File: src/rtl/fetch_pkg.sv
// Shared types and constants for the instruction-fetch sequencer.
package fetch_pkg;

   typedef enum logic [1:0] {S_REQ, S_WAIT, S_HOLD} fetch_state_t;

   localparam int unsigned INSTR_BYTES = 4;
   localparam logic [31:0] NOP_INSTR   = 32'h00000013;

endpackage

File: src/rtl/fetch_if.sv
// Instruction-memory handshake and decode-side presentation signals.
interface fetch_if #(
   parameter int unsigned WIDTH = 32
) ();

   logic             imem_req_valid;
   logic [WIDTH-1:0] imem_req_addr;
   logic             imem_req_ready;
   logic             imem_rsp_valid;
   logic [31:0]      imem_rsp_data;
   logic             if_valid;
   logic [WIDTH-1:0] if_pc;
   logic [31:0]      if_instr;
   logic             if_ready;

   modport master (
      output imem_req_valid, imem_req_addr,
      input  imem_req_ready, imem_rsp_valid, imem_rsp_data,
      output if_valid, if_pc, if_instr,
      input  if_ready
   );

   modport slave (
      input  imem_req_valid, imem_req_addr,
      output imem_req_ready, imem_rsp_valid, imem_rsp_data,
      input  if_valid, if_pc, if_instr,
      output if_ready
   );

endinterface

File: src/rtl/fetch_buffer.sv
// Single-entry holding register for the instruction presented to decode.
module fetch_buffer #(
   parameter int unsigned WIDTH = 32
) (
   input  logic             clk,
   input  logic             rst,
   input  logic             load,
   input  logic             clear,
   input  logic             consume,
   input  logic [WIDTH-1:0] pc_in,
   input  logic [31:0]      instr_in,
   output logic             valid,
   output logic [WIDTH-1:0] pc,
   output logic [31:0]      instr
);

   logic             valid_q;
   logic [WIDTH-1:0] pc_q;
   logic [31:0]      instr_q;

   // Clear wins over load so a redirect never lets a wrong-path instruction through.
   always_ff @(posedge clk) begin
      if (rst) begin
         valid_q <= 1'b0;
         pc_q    <= '0;
         instr_q <= '0;
      end else if (clear) begin
         valid_q <= 1'b0;
      end else if (load) begin
         valid_q <= 1'b1;
         pc_q    <= pc_in;
         instr_q <= instr_in;
      end else if (consume) begin
         valid_q <= 1'b0;
      end
   end

   assign valid = valid_q;
   assign pc    = pc_q;
   assign instr = instr_q;

endmodule

File: src/rtl/fetch_ctrl.sv
// Fetch sequencer: owns the PC and keeps at most one instruction-memory request in flight.
module fetch_ctrl
   import fetch_pkg::*;
#(
   parameter int unsigned      WIDTH    = 32,
   parameter logic [WIDTH-1:0] RESET_PC = '0
) (
   input  logic             clk,
   input  logic             rst,
   input  logic             stall,
   input  logic             redirect_valid,
   input  logic [WIDTH-1:0] redirect_target,
   fetch_if.master          bus
);

   fetch_state_t     state_q, state_d;
   logic [WIDTH-1:0] pc_q, pc_d;
   logic [WIDTH-1:0] fetch_pc_q, fetch_pc_d;
   logic             drop_q, drop_d;
   logic             fire;
   logic             buf_load;
   logic             buf_clear;
   logic             buf_valid;
   logic [WIDTH-1:0] buf_pc;
   logic [31:0]      buf_instr;

   assign bus.imem_req_valid = (state_q == S_REQ) && !stall && !rst;
   assign bus.imem_req_addr  = pc_q;
   assign fire               = bus.imem_req_valid && bus.imem_req_ready;

   always_comb begin
      state_d    = state_q;
      pc_d       = pc_q;
      fetch_pc_d = fetch_pc_q;
      drop_d     = drop_q;
      buf_load   = 1'b0;
      buf_clear  = 1'b0;

      unique case (state_q)
         S_REQ: begin
            if (fire) begin
               state_d    = S_WAIT;
               fetch_pc_d = pc_q;
               pc_d       = pc_q + WIDTH'(INSTR_BYTES);
            end
         end
         S_WAIT: begin
            if (bus.imem_rsp_valid) begin
               if (drop_q) begin
                  drop_d  = 1'b0;
                  state_d = S_REQ;
               end else begin
                  buf_load = 1'b1;
                  state_d  = S_HOLD;
               end
            end
         end
         S_HOLD: begin
            if (bus.if_ready) state_d = S_REQ;
         end
         default: state_d = S_REQ;
      endcase

      if (redirect_valid) begin
         pc_d = {redirect_target[WIDTH-1:2], 2'b00};
         unique case (state_q)
            S_REQ: begin
               // A request accepted this cycle is still in flight; discard its response.
               if (fire) drop_d = 1'b1;
            end
            S_WAIT: begin
               // A response landing with the redirect is the stale one; nothing else is in flight.
               if (bus.imem_rsp_valid) begin
                  buf_load = 1'b0;
                  drop_d   = 1'b0;
                  state_d  = S_REQ;
               end else begin
                  drop_d = 1'b1;
               end
            end
            S_HOLD: begin
               buf_clear = 1'b1;
               state_d   = S_REQ;
            end
            default: state_d = S_REQ;
         endcase
      end
   end

   always_ff @(posedge clk) begin
      if (rst) begin
         state_q    <= S_REQ;
         pc_q       <= RESET_PC;
         fetch_pc_q <= RESET_PC;
         drop_q     <= 1'b0;
      end else begin
         state_q    <= state_d;
         pc_q       <= pc_d;
         fetch_pc_q <= fetch_pc_d;
         drop_q     <= drop_d;
      end
   end

   fetch_buffer #(
      .WIDTH (WIDTH)
   ) u_buffer (
      .clk      (clk),
      .rst      (rst),
      .load     (buf_load),
      .clear    (buf_clear),
      .consume  (bus.if_ready),
      .pc_in    (fetch_pc_q),
      .instr_in (bus.imem_rsp_data),
      .valid    (buf_valid),
      .pc       (buf_pc),
      .instr    (buf_instr)
   );

   assign bus.if_valid = buf_valid;
   assign bus.if_pc    = buf_pc;
   assign bus.if_instr = buf_instr;

endmodule

File: src/flat_wrapper.sv
// flat-port wrapper written by rule: the top's interface ports become plain ports
module fetch_ctrl_flat import fetch_pkg::*;
#(
   parameter int unsigned      WIDTH    = 32,
   parameter logic [WIDTH-1:0] RESET_PC = '0
)
  (clk, rst, stall, redirect_valid, redirect_target, bus_imem_req_valid, bus_imem_req_addr, bus_imem_req_ready, bus_imem_rsp_valid, bus_imem_rsp_data, bus_if_valid, bus_if_pc, bus_if_instr, bus_if_ready);
  fetch_if #(.WIDTH(WIDTH)) bus_i ();
  input  logic clk;
  input  logic rst;
  input  logic stall;
  input  logic redirect_valid;
  input  logic [WIDTH-1:0] redirect_target;
  output wire logic [$bits(bus_i.imem_req_valid)-1:0] bus_imem_req_valid;
  output wire logic [$bits(bus_i.imem_req_addr)-1:0] bus_imem_req_addr;
  input wire logic [$bits(bus_i.imem_req_ready)-1:0] bus_imem_req_ready;
  input wire logic [$bits(bus_i.imem_rsp_valid)-1:0] bus_imem_rsp_valid;
  input wire logic [$bits(bus_i.imem_rsp_data)-1:0] bus_imem_rsp_data;
  output wire logic [$bits(bus_i.if_valid)-1:0] bus_if_valid;
  output wire logic [$bits(bus_i.if_pc)-1:0] bus_if_pc;
  output wire logic [$bits(bus_i.if_instr)-1:0] bus_if_instr;
  input wire logic [$bits(bus_i.if_ready)-1:0] bus_if_ready;
  assign bus_imem_req_valid = bus_i.imem_req_valid;
  assign bus_imem_req_addr = bus_i.imem_req_addr;
  assign bus_i.imem_req_ready = bus_imem_req_ready;
  assign bus_i.imem_rsp_valid = bus_imem_rsp_valid;
  assign bus_i.imem_rsp_data = bus_imem_rsp_data;
  assign bus_if_valid = bus_i.if_valid;
  assign bus_if_pc = bus_i.if_pc;
  assign bus_if_instr = bus_i.if_instr;
  assign bus_i.if_ready = bus_if_ready;
  fetch_ctrl #(.WIDTH(WIDTH), .RESET_PC(RESET_PC)) u_core (.clk(clk), .rst(rst), .stall(stall), .redirect_valid(redirect_valid), .redirect_target(redirect_target), .bus(bus_i));
endmodule
File: config.mk
export PLATFORM = asap7
export DESIGN_NAME = fetch_ctrl_flat
export DESIGN_NICKNAME = d
export VERILOG_FILES = /design/src/rtl/fetch_pkg.sv /design/src/rtl/fetch_if.sv /design/src/rtl/fetch_buffer.sv /design/src/rtl/fetch_ctrl.sv /design/src/flat_wrapper.sv
export SDC_FILE = /design/constraint.sdc
export NUM_CORES = 1
export LEC_CHECK = 0
export BUFFER_PORTS_ARGS = -buffer_cell BUFx3_ASAP7_75t_R
export CAP_MARGIN = 20
export CELL_PAD_IN_SITES_DETAIL_PLACEMENT = 0
export CELL_PAD_IN_SITES_GLOBAL_PLACEMENT = 1
export CORE_ASPECT_RATIO = 2
export CORE_MARGIN = 1
export CORE_UTILIZATION = 43
export CORNER = TC
export CTS_BUF_LIST = BUFx8_ASAP7_75t_R
export DETAILED_ROUTE_END_ITERATION = 7
export PLACE_DENSITY = 0.95
export SYNTH_ARGS = -nofsm -noshare
export SYNTH_HDL_FRONTEND = slang
export SYNTH_SLANG_ARGS = --single-unit
File: constraint.sdc
# times in ps, capacitances in fF
create_clock -name clk -period 400 [get_ports clk]
set_input_delay 40 -clock clk [delete_from_list [all_inputs] [get_ports clk]]
set_output_delay 40 -clock clk [all_outputs]
set_load 1 [all_outputs]
File: asap7_excerpts/config.mk
# Some lines of asap7/config.mk
# A value set with ?= is a default, which the design's own settings replace.
export DONT_USE_CELLS          = *x1p*_ASAP7* *xp*_ASAP7*
export DONT_USE_CELLS          += SDF* ICG*
export MIN_ROUTING_LAYER       ?= M2
export MIN_CLK_ROUTING_LAYER   ?= M4
export MAX_ROUTING_LAYER       ?= M7
File: asap7_excerpts/tech.lef
# Some lines of asap7/lef/asap7_tech_1x_201209.lef
LAYER M1
  TYPE ROUTING ;
  DIRECTION VERTICAL ;
  PITCH 0.036 ;
  WIDTH 0.018 ;
END M1
LAYER M2
  TYPE ROUTING ;
  DIRECTION HORIZONTAL ;
  WIDTH 0.018 ;
  PITCH 0.045 0.036 ;
END M2
LAYER M3
  TYPE ROUTING ;
  DIRECTION VERTICAL ;
  PITCH 0.036 ;
  WIDTH 0.018 ;
END M3
LAYER M4
  TYPE ROUTING ;
  DIRECTION HORIZONTAL ;
  PITCH 0.048 ;
  WIDTH 0.024 ;
END M4
LAYER M5
  TYPE ROUTING ;
  DIRECTION VERTICAL ;
  PITCH 0.048 ;
  WIDTH 0.024 ;
END M5
LAYER M6
  TYPE ROUTING ;
  DIRECTION HORIZONTAL ;
  PITCH 0.064 ;
  WIDTH 0.032 ;
END M6
LAYER M7
  TYPE ROUTING ;
  DIRECTION VERTICAL ;
  PITCH 0.064 ;
  WIDTH 0.032 ;
  TYPE ROUTING ;
  DIRECTION VERTICAL ;
END M7
# Some lines of asap7/lef/asap7sc7p5t_28_R_1x_220121a.lef
SITE asap7sc7p5t
  CLASS CORE ;
  SIZE 0.054 BY 0.270 ;
END asap7sc7p5t
File: asap7_excerpts/setRC.tcl
# Some lines of asap7/setRC.tcl
# kohm/um and fF/um, for estimates until the routed wires are extracted.
set_layer_rc -layer M2 -resistance 4.62311E-02 -capacitance 1.84542E-01
set_layer_rc -layer M3 -resistance 3.63251E-02 -capacitance 1.53955E-01
set_layer_rc -layer M4 -resistance 2.03083E-02 -capacitance 1.89434E-01
set_layer_rc -layer M5 -resistance 1.93005E-02 -capacitance 1.71593E-01
set_layer_rc -layer M6 -resistance 1.18619E-02 -capacitance 1.76146E-01
set_layer_rc -layer M7 -resistance 1.25311E-02 -capacitance 1.47030E-01
set_wire_rc -signal -resistance 3.23151E-02 -capacitance 1.73323E-01
set_wire_rc -clock -resistance 5.13971E-02 -capacitance 1.44549E-01
File: asap7_excerpts/cells.lib
/* An excerpt, not the whole library; the values are those that the flow read. It holds, for a
   selection of cell families, the type with the most total area after synthesis of the first run.
   It also covers part of the worst setup path after synthesis of the first run. Delay tables are
   given for some arcs of that path, cut to the rows and columns near its slews and loads. Of an
   arc's conditions, only those that set its delay on the path are kept. All files have the units
   and conditions of the first. Other cells, attributes and tables are omitted. */
/* asap7/lib/NLDM/asap7sc7p5t_AO_RVT_TT_nldm_211120.lib.gz */
library (asap7sc7p5t_AO_RVT_TT_nldm_211120) {
  delay_model : table_lookup;
  capacitive_load_unit (1,ff);
  leakage_power_unit : "1pW";
  time_unit : "1ps";
  voltage_unit : "1V";
  nom_temperature : 25;
  nom_voltage : 0.7;
  operating_conditions (PVT_0P7V_25C) {
    process : 1;
    temperature : 25;
    voltage : 0.7;
  }
  lu_table_template (delay_template_7x7_x1) {
    variable_1 : input_net_transition;
    variable_2 : total_output_net_capacitance;
  }
  cell (AO32x1_ASAP7_75t_R) {
    area : 0.11664;
    pin (Y) {
      direction : output;
      function : "(A1 * A2 * A3) + (B1 * B2)";
      max_capacitance : 46.08;
      timing () {
        related_pin : "A2";
        timing_sense : positive_unate;
        timing_type : combinational;
        when : "(A1 * A3 * B1 * !B2)";
        cell_fall (delay_template_7x7_x1) {
          index_1 ("5, 10, 20");
          index_2 ("0.72, 1.44");
          values ( \
            "27.9101, 31.3193", \
            "29.265, 32.6726", \
            "31.847, 35.2684" \
          );
        }
      }
    }
    pin (A1) {
      direction : input;
      capacitance : 0.502399;
    }
    pin (A2) {
      direction : input;
      capacitance : 0.416872;
    }
    pin (A3) {
      direction : input;
      capacitance : 0.465327;
    }
    pin (B1) {
      direction : input;
      capacitance : 0.443051;
    }
    pin (B2) {
      direction : input;
      capacitance : 0.401133;
    }
  }
}
/* asap7/lib/NLDM/asap7sc7p5t_INVBUF_RVT_TT_nldm_220122.lib.gz */
library (asap7sc7p5t_INVBUF_RVT_TT_nldm_211120) {
  lu_table_template (delay_template_7x7_x1) {
    variable_1 : input_net_transition;
    variable_2 : total_output_net_capacitance;
  }
  cell (BUFx6f_ASAP7_75t_R) {
    area : 0.1458;
    pin (Y) {
      direction : output;
      function : "A";
      max_capacitance : 184.32;
      timing () {
        related_pin : "A";
        timing_sense : positive_unate;
        timing_type : combinational;
        cell_fall (delay_template_7x7_x1) {
          index_1 ("5, 10, 20");
          index_2 ("5.76, 11.52");
          values ( \
            "18.1043, 21.8641", \
            "19.9362, 23.7036", \
            "23.4789, 27.2467" \
          );
        }
      }
    }
    pin (A) {
      direction : input;
      capacitance : 1.20287;
    }
  }
  cell (INVx1_ASAP7_75t_R) {
    area : 0.04374;
    leakage_power () {
      value : 51.1588;
    }
    pin (Y) {
      direction : output;
      function : "!A";
      max_capacitance : 46.08;
    }
    pin (A) {
      direction : input;
      capacitance : 0.619928;
    }
  }
}
/* asap7/lib/NLDM/asap7sc7p5t_OA_RVT_TT_nldm_211120.lib.gz */
library (asap7sc7p5t_OA_RVT_TT_nldm_211120) {
  cell (OA211x2_ASAP7_75t_R) {
    area : 0.11664;
    leakage_power () {
      value : 158.446;
    }
    pin (Y) {
      direction : output;
      function : "(A1 * B * C) + (A2 * B * C)";
      max_capacitance : 92.16;
    }
    pin (A1) {
      direction : input;
      capacitance : 0.488092;
    }
    pin (A2) {
      direction : input;
      capacitance : 0.516908;
    }
    pin (B) {
      direction : input;
      capacitance : 0.393812;
    }
    pin (C) {
      direction : input;
      capacitance : 0.404454;
    }
  }
}
/* asap7/lib/NLDM/asap7sc7p5t_SEQ_RVT_TT_nldm_220123.lib */
library (asap7sc7p5t_SEQ_RVT_TT_nldm_220123) {
  lu_table_template (delay_template_7x7) {
    variable_1 : input_net_transition;
    variable_2 : total_output_net_capacitance;
  }
  cell (DFFHQNx1_ASAP7_75t_R) {
    area : 0.2916;
    leakage_power () {
      value : 229.737;
    }
    pin (QN) {
      direction : output;
      function : "IQN";
      max_capacitance : 46.08;
      timing () {
        related_pin : "CLK";
        timing_sense : non_unate;
        timing_type : rising_edge;
        cell_fall (delay_template_7x7) {
          index_1 ("5, 10");
          index_2 ("1.44, 2.88");
          values ( \
            "50.6291, 58.9449", \
            "52.3665, 60.6831" \
          );
        }
      }
    }
    pin (CLK) {
      direction : input;
      capacitance : 0.474736;
    }
    pin (D) {
      direction : input;
      capacitance : 0.558822;
    }
    ff (IQN,IQNN) {
      clocked_on : "CLK";
      next_state : "!D";
    }
  }
}
/* asap7/lib/NLDM/asap7sc7p5t_SIMPLE_RVT_TT_nldm_211120.lib.gz */
library (asap7sc7p5t_SIMPLE_RVT_TT_nldm_211120) {
  lu_table_template (delay_template_7x7_x1) {
    variable_1 : input_net_transition;
    variable_2 : total_output_net_capacitance;
  }
  cell (NAND2x1_ASAP7_75t_R) {
    area : 0.08748;
    leakage_power () {
      value : 91.2355;
    }
    pin (Y) {
      direction : output;
      function : "(!A) + (!B)";
      max_capacitance : 46.08;
    }
    pin (A) {
      direction : input;
      capacitance : 0.990183;
    }
    pin (B) {
      direction : input;
      capacitance : 0.990331;
    }
  }
  cell (OR5x1_ASAP7_75t_R) {
    area : 0.11664;
    pin (Y) {
      direction : output;
      function : "(A) + (B) + (C) + (D) + (E)";
      max_capacitance : 46.08;
      timing () {
        related_pin : "D";
        timing_sense : positive_unate;
        timing_type : combinational;
        cell_fall (delay_template_7x7_x1) {
          index_1 ("5, 10, 20");
          index_2 ("0.72, 1.44");
          values ( \
            "44.6908, 49.2115", \
            "45.8259, 50.3696", \
            "47.8468, 52.3726" \
          );
        }
      }
    }
    pin (A) {
      direction : input;
      capacitance : 0.516661;
    }
    pin (B) {
      direction : input;
      capacitance : 0.469667;
    }
    pin (C) {
      direction : input;
      capacitance : 0.468006;
    }
    pin (D) {
      direction : input;
      capacitance : 0.468636;
    }
    pin (E) {
      direction : input;
      capacitance : 0.505944;
    }
  }
}
== Yosys cells after proc, flatten, opt, wreduce, memory -nomap -nowiden ==
Cells that the tools add are included.
W data, S select, Z words.

* Bits of input ports: 71
* Output and inout port bits: 98
* Logic and storage cells: 53
* Register bits after elaboration: 132

* Bitwise operators: 1
* Add/subtract/negate cells: 1
* Equality and inequality tests: 2
* Mux-type cells: 27
* Reduce and logical (&&, ||, !) cells: 14

{| class="wikitable"
|+ Operator list
! cell !! count
|-
| $mux W32 || 3
|-
| $add A32 B3 Y32 const B || 1
|-
| $mux W1 || 15
|-
| $mux W2 || 6
|-
| $pmux W2 S3 || 1
|-
| $reduce_and A2 Y1 || 3
|-
| $reduce_bool A2 Y1 || 3
|-
| $pmux W2 S2 || 1
|-
| $reduce_or A2 Y1 || 2
|-
| $logic_and A1 B1 Y1 || 3
|-
| $eq A2 B1 Y1 const B || 1
|-
| $eq A2 B2 Y1 const B || 1
|-
| $logic_not A1 Y1 || 2
|-
| $logic_not A2 Y1 || 1
|-
| $pmux W1 S2 || 1
|-
| $not A1 Y1 || 1
|}

== Depth between registers and ports, before layout ==
Gate-level depths: netlist of the first run.

* Depth in word-level cells: 9
* Mapped depth: 7
* Depth with buffers taken out: 5

== Hierarchy ==
From an unflattened synthesis of the first run, not the netlist that was laid out.

* Cells, all modules: 693
* Area, all modules: 86.372 µm²

{| class="wikitable"
|+ Modules (own cells, without submodules)
! module !! cells an instance !! area each (µm²) !! sequential area each (µm²) !! times used
|-
| fetch_ctrl || 402 || 48.581 || 18.371 || 1
|-
| fetch_buffer || 291 || 37.791 || 18.954 || 1
|}

== Least setup slack after synthesis of the first run ==
OpenSTA, ideal clock, no wires.

* Kind: register to register
* Start: reg u_core.pc_q[4] (netlist: u_core.bus.imem_req_addr[4])
* End: reg u_core.pc_q[31] (netlist: u_core.bus.imem_req_addr[31])
* Stages on the path, launching flop included: 7
* Arrival time: 286.3 ps
* Path buffers: 1
* Setup slack: 107.4 ps
* Clock period less this slack: 292.6 ps
* Data required time: 393.7 ps
* Cell sequence: DFFHQNx1 -> OR4x1 -> BUFx6f -> OR5x1 -> OR4x2 -> OR3x1 -> AO32x1

* Longest elaborated chain between the ends: 4

{| class="wikitable"
|+ RTL lines
! element !! RTL line !! text
|-
| from (decl) || fetch_ctrl.sv:17 || <nowiki>logic [WIDTH-1:0] pc_q, pc_d;</nowiki>
|-
| from (signal assigned) || fetch_ctrl.sv:98 || <nowiki>pc_q <= pc_d;</nowiki>
|-
| $add A32 B3 Y32 || fetch_ctrl.sv:44 || <nowiki>pc_d = pc_q + WIDTH'(INSTR_BYTES);</nowiki>
|-
| $mux W32 || fetch_ctrl.sv:41 || <nowiki>if (fire) begin</nowiki>
|-
| $mux W32 || fetch_ctrl.sv:39 || <nowiki>unique case (state_q)</nowiki>
|-
| $mux W32 || fetch_ctrl.sv:64 || <nowiki>if (redirect_valid) begin</nowiki>
|}

No other way between the ends. The select of a mux whose other input is x is not followed.
A chain may end at the register's enable or synchronous reset.

== Worst setup path after layout of the first run ==
Same ends and word-level chain as after synthesis.

== The excerpt's cells in the synthesized netlist of the first run ==
{| class="wikitable"
|+ Cells by type
! cell !! count !! area of all instances (µm²)
|-
| DFFHQNx1 || 126 || 36.742
|-
| OA211x2 || 92 || 10.731
|-
| NAND2x1 || 69 || 6.036
|-
| INVx1 || 102 || 4.461
|-
| AO32x1 || 17 || 1.983
|-
| OR5x1 || 4 || 0.467
|-
| BUFx6f || 1 || 0.146
|-
| other types (23) || 240 || 22.716
|-
| all cells || 651 || 83.281
|}

== Slew, load and delay along the worst setup path after synthesis of the first run ==
OpenSTA, ideal clock, no wires.

* Kind: register to register
* Clock arrival at the launching flip-flop: 0.0 ps

{| class="wikitable"
|+ Arcs
! cell !! timing arc !! transitions !! input slew (ps) !! fanout !! load (fF) !! arc delay (ps) !! arrival at the output (ps)
|-
| DFFHQNx1 || CLK->QN || rise->fall || 0.0 || 4 || 2.67 || 56.0 || 56.0
|-
| OR4x1 || C->Y || fall->fall || 33.5 || 1 || 1.20 || 44.4 || 100.4
|-
| BUFx6f || A->Y || fall->fall || 17.6 || 10 || 7.28 || 23.6 || 124.0
|-
| OR5x1 || D->Y || fall->fall || 13.1 || 2 || 1.12 || 49.0 || 173.0
|-
| OR4x2 || D->Y || fall->fall || 19.3 || 5 || 3.39 || 54.2 || 227.2
|-
| OR3x1 || C->Y || fall->fall || 24.4 || 1 || 0.41 || 30.4 || 257.7
|-
| AO32x1 || A2->Y || fall->fall || 10.6 || 1 || 0.56 || 28.6 || 286.3
|}

* Arrival time: 286.3 ps
* Data required time: 393.7 ps
* Setup slack: 107.4 ps

==> impl_metrics.json, run 1 <==
{
  "outcome": "completed",
  "setup_repair_after_global_routing_missed_its_margin": "false",
  "hold_slack_ps": 5.44,
  "fin_nets": 866,
  "slew-limit-headroom_pct": 51.0,
  "postSynthRegisterBits": 126,
  "cts.sinks": 126,
  "final_antenna_net_count": 0,
  "grt_max_degree": 126,
  "grt_pass1_wl_um": 2860,
  "yosysWarningCount": 1,
  "routed_wl_um": 1850,
  "drtPass1Iterations": 4,
  "initial_utilization_pct": 43.8,
  "first_global_vias": 5808,
  "antenna_cells_inserted": 0,
  "cts.htree.levels": 4,
  "worstPathMaxFanout": 10,
  "syn_inst": 651,
  "max_slew.worst_pin.slew_ps": 157,
  "die_w_um": 11.8,
  "detail_route.drc_violations": 0,
  "cts_made_buffers": 17,
  "fp.coreArea_um2": 190,
  "timing.final.crit_period_ps": 326,
  "max-cap-violations": 0,
  "grtUsageTotal_pct": 8.78,
  "detailedPlacementHpwl_um": 1340,
  "timing_hold_violations_final": 0,
  "quantity_of_i_o_buffers_inserted_on_ports": 162,
  "die_height_um": 21.7,
  "yosysUniqueCellTypes": 30,
  "synth_top_cells_by_area": "DFFHQNx1 44%, OA211x2 13%, NAND2x1 7.2%",
  "finalPower_uw": 837,
  "maxClockFrequency_mhz": 3070,
  "fp-row-count": 72,
  "synth_top_area_share_pct": 44.1,
  "insertion_delay_ps": 63,
  "p_leak_uw": 0.103,
  "detailedPlace.worstSlack_ps": 81.8,
  "route.detailed.vias_per_inst": 6.53,
  "min-delay-path-class": "input port to flop",
  "setup_skew_after_layout_ps": 4.53,
  "cts_root_buffer": "BUFx8",
  "number_of_gates_resized_after_cts": 0,
  "worst_setup_path_end_kind": "flop",
  "final_setup_tns_ps": 0,
  "worst-setup-path-type": "flop to flop",
  "num_vias": 6220,
  "proportion_of_layout_cells_with_a_drive_suffix_above_1_pct": 45.3,
  "tritoncts": "done",
  "synth_area_leader_cell": "DFFHQNx1",
  "timing.final.ws_setup_ps": 73.7,
  "area_growth_syn_to_layout_pct": 24.6,
  "synth.cell_area_um2": 83.3,
  "cts_max_path_buffers": 2,
  "vdd_ir_drop_max_mv": 3.28,
  "worst_ep_arrival_time_ps": 383,
  "avgSynthCellArea_um2": 0.128,
  "globalplace.congestion": 0.544,
  "commonest_non_fill_non_tap_cell_in_the_layout": "BUFx3",
  "cts.clk_slew.worst_paths_ps": 16,
  "grt-ovfl-total": 0,
  "die_area_um2": 257,
  "detail_route.wl_per_cell_um": 1.94,
  "p_per_area_mw_per_mm2": 8060,
  "slew_limit_fails": 0,
  "final_cell_mix": "166 x BUFx3, 126 x DFFHQNx1, 102 x INVx1, 92 x OA211x2, 69 x NAND2x1",
  "cp-start-kind": "flop",
  "detailedRoute.firstIterationViolations": 121,
  "timing.final.crit_share_pct": 81.6,
  "ioPinCount": 169,
  "worstPathRequired_ps": 457,
  "synth-seq-area-share_pct": 44.1,
  "timing.final.setup_violations": 0
}
[layout make-up]
| type | instances | area (um2) |
|---|---|---|
| fillers | 1050 | 86.3 |
| multi-input cells | 371 | 38.2 |
| flip-flops and latches | 126 | 36.7 |
| clock inverters | 10 | 0.744 |
| tie cells | 4 | 0.175 |
| clock buffers | 22 | 3.85 |
| inverters | 102 | 4.48 |
| well taps | 144 | 4.20 |
| repair buffers | 173 | 15.3 |
[path summary, 6_finish.rpt]
path                                from                      endpoint  slack (ps)  depth (start not counted)
min reg2reg        u_core.u_buffer.valid         u_core.u_buffer.valid          66                          2
max          u_core.bus.imem_req_addr[4]  u_core.bus.imem_req_addr[31]          74                          5
max reg2reg  u_core.bus.imem_req_addr[4]  u_core.bus.imem_req_addr[31]          74                          5
min                                  rst  u_core.bus.imem_req_addr[17]           5                          2
[cells by family after synthesis]
family	share of synthesized area [%]
and+or+nand+nor	23.2
AOI/OAI and AO/OA	21.5
buffers and inverters	9.91
DFF	44.1
xor gates and xnor gates	1.16
other	0.0525
[state kept, by name (all words and copies together), names as in the netlist]
signal                    count
u_core.fetch_pc_q            30
u_core.bus.imem_req_addr     30
u_core.drop_q                 1
u_core.u_buffer.instr        32
u_core.u_buffer.pc           30
u_core.state_q                2
u_core.u_buffer.valid         1
[cell usage after synthesis (all sizes together)]
cell / number
DFFHQN: 126
INV: 102
OA211: 92
NAND2: 69
BUF: 51
OR2: 39
OR3: 30
NOR2: 20
AO32: 17
AND3: 14
AND2: 13
OR4: 13
AO22: 11
AO21: 9
OA21: 8
AOI21: 6
XNOR2: 6
OAI21: 5
OR5: 4
AND5: 3
NOR3: 3
AND4: 2
AO221: 2
NAND3: 2
AO31: 1
OA31: 1
OAI22: 1
TIELO: 1
[what timing repair did]
action | 4_1_cts | 5_1_grt
hold endpoints to repair | 3 | 1
hold buffers | 3 | 1
setup buffers | 0 | 0
[layer usage]
layer  global-route usage, %  wire (um)  share of wire, %
M7                         0          0                 0
M6                         0          0                 0
M4                      2.98        166               9.0
M2                      16.7        598                32
M3                      19.4       1000                54
M5                      3.31         80               4.3
[where the power goes]
group / internal [uW] / switching [uW]
logic: 50.1 / 40.1
registers: 393 / 12.9
clock network: 194 / 147
[critical path, stage by stage, from the launching register on]
cell	delay, ps
DFFHQNx1	63
OR4x1	76
OR5x1	60
OR4x2	57
OR3x1	32
AO32x1	29
[through the flow]
stage / util [%] / instances / instance area (um2)
2_1_floorplan: - / 654 / 83.4
3_3_place_gp: 52.0 / 916 / 98.9
3_5_place_dp: 52.0 / 916 / 98.9
4_1_cts: 54.6 / 951 / 104
5_1_grt: 54.6 / 952 / 104
6_report: 54.6 / 952 / 104
No activity file was read; power rests on OpenSTA's default activity.
==> run 2, diff against run 1 <==
--- a/config.mk
+++ b/config.mk
@@ -5,6 +5,7 @@
 export SDC_FILE = /design/constraint.sdc
 export NUM_CORES = 1
 export LEC_CHECK = 0
+export ABC_AREA = 1
 export BUFFER_PORTS_ARGS = -buffer_cell BUFx3_ASAP7_75t_R
 export CAP_MARGIN = 20
 export CELL_PAD_IN_SITES_DETAIL_PLACEMENT = 0
==> constraint.sdc (replaced) <==
# times in ps, capacitances in fF
create_clock -name clk -period 340 [get_ports clk]
set_input_delay 34 -clock clk [delete_from_list [all_inputs] [get_ports clk]]
set_output_delay 34 -clock clk [all_outputs]
set_load 1 [all_outputs]
==> run 2 against run 1 <==
Core utilization is essentially flat. Register-to-register slack got worse by 25 ps. Final cell count is 10% higher. Combinational power rose by 37%. Critical path depth rose by 3. First-iteration DRC count fell by 1.7%. Total power is 19% higher. Global-route usage grew 0.30 points. Area after synthesis rose by 9.4%. Clock power rose by 16%. Cell area grew 9.3%.
==> impl_metrics.json, run 2 <==
{
  "synth-seq-area-share_pct": 40.3,
  "timing_hold_violations_final": 0,
  "grt-ovfl-total": 0,
  "detailedPlacementHpwl_um": 1550,
  "filler_cell_count": 1129,
  "fp.coreArea_um2": 208,
  "number_of_gates_resized_after_cts": 0,
  "max_slew.worst_pin.slew_ps": 135,
  "cts_max_path_buffers": 2,
  "slew-limit-headroom_pct": 57.7,
  "detail_route.wl_per_cell_um": 1.95,
  "routed_wl_um": 2050,
  "timing.final.ws_setup_ps": 48.4,
  "commonest_non_fill_non_tap_cell_in_the_layout": "BUFx3",
  "grtUsageTotal_pct": 9.07,
  "max-cap-violations": 0,
  "timing.final.setup_violations": 0,
  "proportion_of_layout_cells_with_a_drive_suffix_above_1_pct": 40.2,
  "synth_flop_cell": "DFFHQNx1",
  "worstPathRequired_ps": 385,
  "detailedPlace.worstSlack_ps": 53.5,
  "wirelength_m2_um": 672,
  "cp_slowest_cell": "DFFHQNx1",
  "synth_async_sr_flop_share_pct": 0,
  "route.detailed.vias_per_inst": 6.28,
  "grt_max_degree": 52,
  "globalplace.congestion": 0.535,
  "depth_of_the_worst_hold_timing_path": 3,
  "min-delay-path-class": "input port to flop",
  "area_growth_syn_to_layout_pct": 24.4,
  "hold_path_end": "u_core.fetch_pc_q[2]",
  "cts.clk_slew.worst_paths_ps": 16,
  "die_w_um": 12.3,
  "worst_ep_arrival_time_ps": 336,
  "cts_root_buffer": "BUFx8",
  "synth_top_cells_by_area": "DFFHQNx1 40%, OA211x2 12%, NAND2x1 11%",
  "maxClockFrequency_mhz": 3430,
  "placed_cells_incl_taps": 991,
  "ff_latch_area_um2": 36.7,
  "wl_m3_um": 1150,
  "ioPinCount": 169,
  "hold_slack_ps": 9.08,
  "cts.sinks": 126,
  "postCtsSetupBuffers": 0,
  "timing.final.crit_period_ps": 292,
  "internal_reg_to_reg_setup_slack_ps": 48,
  "crit_chain": "NOR2x2 > NAND2x2 > NOR2x2 > NAND2x1 > INVx1 > NAND2x1 > NAND3x1 > AOI21x1",
  "outcome": "completed",
  "first_global_vias": 6305,
  "layoutNonFillerInstCount": 1050,
  "slew_limit_fails": 0,
  "yosysMostFrequentCell": "DFFHQNx1",
  "yosysWarningCount": 1,
  "timing.final.crit_share_pct": 85.8,
  "area_of_combinational_cells_with_multiple_inputs_um2": 45.1,
  "synth.cell_area_um2": 91.1,
  "p_per_area_mw_per_mm2": 8770,
  "detail_route.drc_violations": 0,
  "cp-start-kind": "flop",
  "synth_area_leader_cell": "DFFHQNx1",
  "setup_skew_after_layout_ps": 4.03,
  "final_setup_tns_ps": 0,
  "final_antenna_net_count": 0,
  "die_area_um2": 278,
  "worst-setup-path-type": "flop to flop",
  "cts.htree.levels": 4,
  "num_vias": 6593,
  "drtPass1Iterations": 4,
  "synth_top_area_share_pct": 40.3,
  "largest_register_ff_count": 32,
  "holdCritStartpoint": "bus_imem_req_ready",
  "cts_made_buffers": 17,
  "worstPathMaxFanout": 8,
  "rr_worst_depth": 8,
  "worst_r2r_endpoint": "u_core.bus.imem_req_addr[26]",
  "p_leak_uw": 0.108,
  "initial_utilization_pct": 43.9,
  "die_height_um": 22.6,
  "fp-row-count": 75,
  "insertion_delay_ps": 62,
  "final_cell_mix": "171 x BUFx3, 126 x DFFHQNx1, 112 x NAND2x1, 106 x INVx1, 91 x OA211x2",
  "synth_commonest_cells": "126 x DFFHQNx1, 112 x NAND2x1, 107 x INVx1, 91 x OA211x2, 51 x NOR2x1",
  "postSynthRegisterBits": 126,
  "worst_path_largest_cell_delay_ps": 72,
  "yosysUniqueCellTypes": 30,
  "antenna_cells_inserted": 0,
  "quantity_of_i_o_buffers_inserted_on_ports": 162,
  "grt_pass1_wl_um": 3170,
  "m4WireLength_um": 133,
  "syn_inst": 712,
  "tritoncts": "done",
  "worst_setup_path_end_kind": "flop",
  "fin_nets": 959,
  "timing.critical_path.max_delay_family": "simple AND/OR/NAND/NOR gates",
  "avgSynthCellArea_um2": 0.128,
  "detailedRoute.firstIterationViolations": 119,
  "cp.buffers_inverters": 1,
  "setup_repair_after_global_routing_missed_its_margin": "false",
  "r2r_path_start": "u_core.bus.imem_req_addr[2]",
  "maxUsedRoutingLayer": "M5",
  "vdd_ir_drop_max_mv": 3.63
}
==> run 2: cell types whose count changed in the layout (fill, tap and decap cells not counted), sizes merged, moves of 12 or more <==
cell | before | now
AO32 | 17 | 0
AOI21 | 6 | 35
AOI22 | 0 | 26
BUF | 195 | 223
INV | 112 | 124
NAND2 | 69 | 119
NAND3 | 2 | 15
NOR2 | 20 | 54
OR2 | 39 | 0
OR4 | 13 | 0
==> run 2: per-layer routing <==
metal  track usage (%)  vias to the layer above
M1                   -                     2686
M2                16.7                     3525
M3                21.1                      283
M4                2.46                       99
M5                3.31                        0
M6                   0                        0
M7                   0                        -
==> run 2: per-stage QoR <==
step / cell area (um2) / util, % / total power (uW)
floorplan: 91.2 / - / 568
global placement: 107 / 51.4 / 607
detailed placement: 107 / 51.4 / 608
CTS: 113 / 54.6 / 1000
global route: 113 / 54.6 / 1020
finish: 113 / 54.6 / 994
==> run 2: final cells by class <==
class | instances | share of cell area [%]
clock inverters | 10 | 0.669
repair buffers | 202 | 15.4
flip-flops and latches | 126 | 32.4
multi-input cells | 423 | 39.7
inverters | 114 | 4.54
tie cells | 4 | 0.154
well taps | 150 | 3.86
clock buffers | 21 | 3.24
==> run 2: cell families (layout without fill, tap and decap cells) <==
kind of cell	Yosys count	after routing	synth area share, %
and+or+nand+nor	244	244	25.6
AOI/OAI and AO/OA	174	174	22.9
buffers and inverters	162	347	10.2
DFF	126	126	40.3
xor gates and xnor gates	5	5	0.896
other	1	4	0.0480
==> run 2: worst max-delay path by stage <==
stage          depth (start not counted)  slack (ps)                           end                        start
6_report                               8          48  u_core.bus.imem_req_addr[26]  u_core.bus.imem_req_addr[2]
4_1_cts                                8          49  u_core.bus.imem_req_addr[26]  u_core.bus.imem_req_addr[2]
3_3_place_gp                           8          57  u_core.bus.imem_req_addr[26]  u_core.bus.imem_req_addr[2]
3_5_place_dp                           8          54  u_core.bus.imem_req_addr[26]  u_core.bus.imem_req_addr[2]
5_1_grt                                8          37  u_core.bus.imem_req_addr[26]  u_core.bus.imem_req_addr[2]
2_1_floorplan                          8          77  u_core.bus.imem_req_addr[25]  u_core.bus.imem_req_addr[2]
==> run 2: timing repair <==
action	in CTS	in global routing
setup endpoints to repair	0	0
hold buffers	28	0
endpoints found under the hold margin	28	0
==> run 2: tightest hold or removal path, cell delays in order <==
cell and delay, ps:
BUFx3 17, AOI21x1 10, OA21x2 23
==> run 2: power breakdown <==
| part | leakage (uW) | internal (uW) | total [uW] | switching [uW] |
|---|---|---|---|---|
| combinational | 0.0739 | 60.5 | 124 | 63.0 |
| sequential | 0.0279 | 461 | 476 | 14.8 |
| clock | 0.00583 | 219 | 395 | 176 |
==> run 3, diff against run 2 <==
--- a/config.mk
+++ b/config.mk
@@ -12,11 +12,12 @@
 export CELL_PAD_IN_SITES_GLOBAL_PLACEMENT = 1
 export CORE_ASPECT_RATIO = 2
 export CORE_MARGIN = 1
-export CORE_UTILIZATION = 43
+export CORE_UTILIZATION = 47
 export CORNER = TC
 export CTS_BUF_LIST = BUFx8_ASAP7_75t_R
 export DETAILED_ROUTE_END_ITERATION = 7
 export PLACE_DENSITY = 0.95
+export SETUP_SLACK_MARGIN = 10.0
 export SYNTH_ARGS = -nofsm -noshare
 export SYNTH_HDL_FRONTEND = slang
 export SYNTH_SLANG_ARGS = --single-unit
==> constraint.sdc (replaced) <==
# times in ps, capacitances in fF
create_clock -name clk -period 360 [get_ports clk]
set_input_delay 36 -clock clk [delete_from_list [all_inputs] [get_ports clk]]
set_output_delay 36 -clock clk [all_outputs]
set_load 1 [all_outputs]
==> run 3 against run 2 <==
Cell area down 0.49%. Register-to-register slack better by 15 ps. Clock power down 9.9%. Worst setup slack better by 15 ps. Flip-flop and latch count unchanged. Clock-buffer cell count unchanged. Combinational power down 6%. Sequential share of layout area up 0.16 points. Global-route usage up 0.34 points. Fmax down 1.8%. First-iteration DRC count down 24%. Critical endpoint unchanged. Largest power group unchanged. Highest routed layer unchanged.
==> impl_metrics.json, run 3 (synthesis results as in run 2) <==
{
  "outcome": "completed",
  "num_vias": 6588,
  "timing_hold_violations_final": 0,
  "maxClockFrequency_mhz": 3370,
  "p_leak_uw": 0.107,
  "die_area_um2": 257,
  "grt_pass1_wl_um": 3070,
  "cp.buffers_inverters": 1,
  "antenna_cells_inserted": 0,
  "r2r_path_start": "u_core.bus.imem_req_addr[2]",
  "proportion_of_layout_cells_with_a_drive_suffix_above_1_pct": 39.8,
  "vdd_ir_drop_max_mv": 2.98,
  "ff_latch_area_um2": 36.7,
  "cts.clk_slew.worst_paths_ps": 15,
  "fin_nets": 958,
  "fp-row-count": 72,
  "hold_path_end": "u_core.state_q[0]",
  "quantity_of_i_o_buffers_inserted_on_ports": 162,
  "ioPinCount": 169,
  "setup_skew_after_layout_ps": 4.14,
  "setup_repair_after_global_routing_missed_its_margin": "false",
  "layoutNonFillerInstCount": 1043,
  "routed_wl_um": 1960,
  "cts.sinks": 126,
  "worstPathMaxFanout": 8,
  "filler_cell_count": 1058,
  "worst-setup-path-type": "flop to flop",
  "cts_max_path_buffers": 2,
  "slew_limit_fails": 0,
  "internal_reg_to_reg_setup_slack_ps": 63,
  "grt_max_degree": 62,
  "final_antenna_net_count": 0,
  "cts_root_buffer": "BUFx8",
  "rr_worst_depth": 8,
  "tritoncts": "done",
  "area_of_combinational_cells_with_multiple_inputs_um2": 45.1,
  "final_cell_mix": "173 x BUFx3, 126 x DFFHQNx1, 112 x NAND2x1, 109 x INVx1, 91 x OA211x2",
  "worst_path_largest_cell_delay_ps": 73,
  "min-delay-path-class": "input port to flop",
  "area_growth_syn_to_layout_pct": 23.8,
  "commonest_non_fill_non_tap_cell_in_the_layout": "BUFx3",
  "timing.final.crit_period_ps": 297,
  "insertion_delay_ps": 63,
  "power.share.clock_pct": 38.7,
  "fp.coreArea_um2": 190,
  "cts_made_buffers": 17,
  "worstPathRequired_ps": 405,
  "detail_route.wl_per_cell_um": 1.88,
  "detailedPlacementHpwl_um": 1510,
  "timing.critical_path.max_delay_family": "simple AND/OR/NAND/NOR gates",
  "route.detailed.vias_per_inst": 6.32,
  "p_sw_uw": 227,
  "globalplace.congestion": 0.542,
  "largest_register_ff_count": 32,
  "cp_slowest_cell": "DFFHQNx1",
  "depth_of_the_worst_hold_timing_path": 3,
  "detailedRoute.firstIterationViolations": 91,
  "die_w_um": 11.8,
  "holdCritStartpoint": "bus_imem_rsp_valid",
  "hold_slack_ps": 3.17,
  "timing.final.setup_violations": 0,
  "first_global_vias": 6272,
  "cp-start-kind": "flop",
  "postCtsSetupBuffers": 0,
  "timing.final.crit_share_pct": 82.5,
  "placed_cells_incl_taps": 985,
  "initial_utilization_pct": 48.0,
  "slew-limit-headroom_pct": 58.9,
  "detail_route.drc_violations": 0,
  "worst_setup_path_end_kind": "flop",
  "crit_chain": "NOR2x2 > NAND2x2 > NOR2x2 > NAND2x1 > INVx1 > NAND2x1 > NAND3x1 > AOI21x1",
  "drtPass1Iterations": 4,
  "power.combinational.fraction_pct": 12.5,
  "die_height_um": 21.7,
  "worst_r2r_endpoint": "u_core.bus.imem_req_addr[26]",
  "max-cap-violations": 0,
  "cts.htree.levels": 4,
  "final_setup_tns_ps": 0,
  "p_seq_share_pct": 48.8,
  "grt-ovfl-total": 0,
  "internal_power_uw": 695,
  "worst_ep_arrival_time_ps": 342,
  "cts.hold.buffers_added": 27,
  "number_of_gates_resized_after_cts": 0,
  "p_per_area_mw_per_mm2": 8170,
  "switching_portion_of_total_power_pct": 24.6,
  "max_slew.worst_pin.slew_ps": 131,
  "grtUsageTotal_pct": 9.42
}
==> run 3: changes by cell type in the layout (fill, tap and decap cells not counted), moves of 2 or more <==
cell    delta
BUFx6f     -2
INVx1      +3
INVx4      -3
BUFx3      +2
INVx2      +2
==> run 3: tightest hold or removal path: cells and delay by family <==
| family | cells | cell delay, ps |
|---|---|---|
| and+or+nand+nor | 1 | 16 |
| buffers and inverters | 1 | 13 |
| AOI/OAI and AO/OA | 1 | 11 |
==> run 3: final cells by class <==
class,instances,share of cell area (%)
clock buffer,21,3.26
clock inverter,10,0.504
inverter,114,4.56
multi-input combinational,423,39.9
sequential,126,32.6
tap,144,3.72
tie,4,0.155
timing repair buffer,201,15.3
==> run 3: power groups by stage <==
stage,combinational [uW],clock [uW],sequential [uW]
3_5_place_dp,111,0,463
6_report,116,356,450
5_1_grt,121,375,450
4_1_cts,116,360,450
2_1_floorplan,75.3,0,461
3_3_place_gp,110,0,462
==> run 3: how the worst max path moves through the flow <==
stage	start	to	cells after the start
finish	u_core.bus.imem_req_addr[2]	u_core.bus.imem_req_addr[26]	8
global placement	u_core.bus.imem_req_addr[2]	u_core.bus.imem_req_addr[26]	8
global route	u_core.bus.imem_req_addr[2]	u_core.bus.imem_req_addr[26]	8
floorplan	u_core.bus.imem_req_addr[2]	u_core.bus.imem_req_addr[25]	8
detailed placement	u_core.bus.imem_req_addr[2]	u_core.bus.imem_req_addr[26]	8
CTS	u_core.bus.imem_req_addr[2]	u_core.bus.imem_req_addr[26]	8
==> run 3: stage by stage <==
stage	worst slack (ps)	utilization, %	total power (uW)	cell area (um2)
floorplan	96.5	-	536	91.2
global placement	71.6	56.1	572	107
detailed placement	68.0	56.1	573	107
CTS	63.2	59.4	927	113
global route	54.5	59.4	947	113
finish	63.0	59.4	922	113
==> run 3: metal layers <==
layer / GRT usage (%) / wire [um] / vias up
M2: 17.2 / 630 / 3459
M6: 0 / 0 / 0
M5: 3.61 / 85 / 0
M3: 21.4 / 1090 / 350
M7: 0 / 0 / -
M1: - / - / 2684
M4: 3.11 / 157 / 95
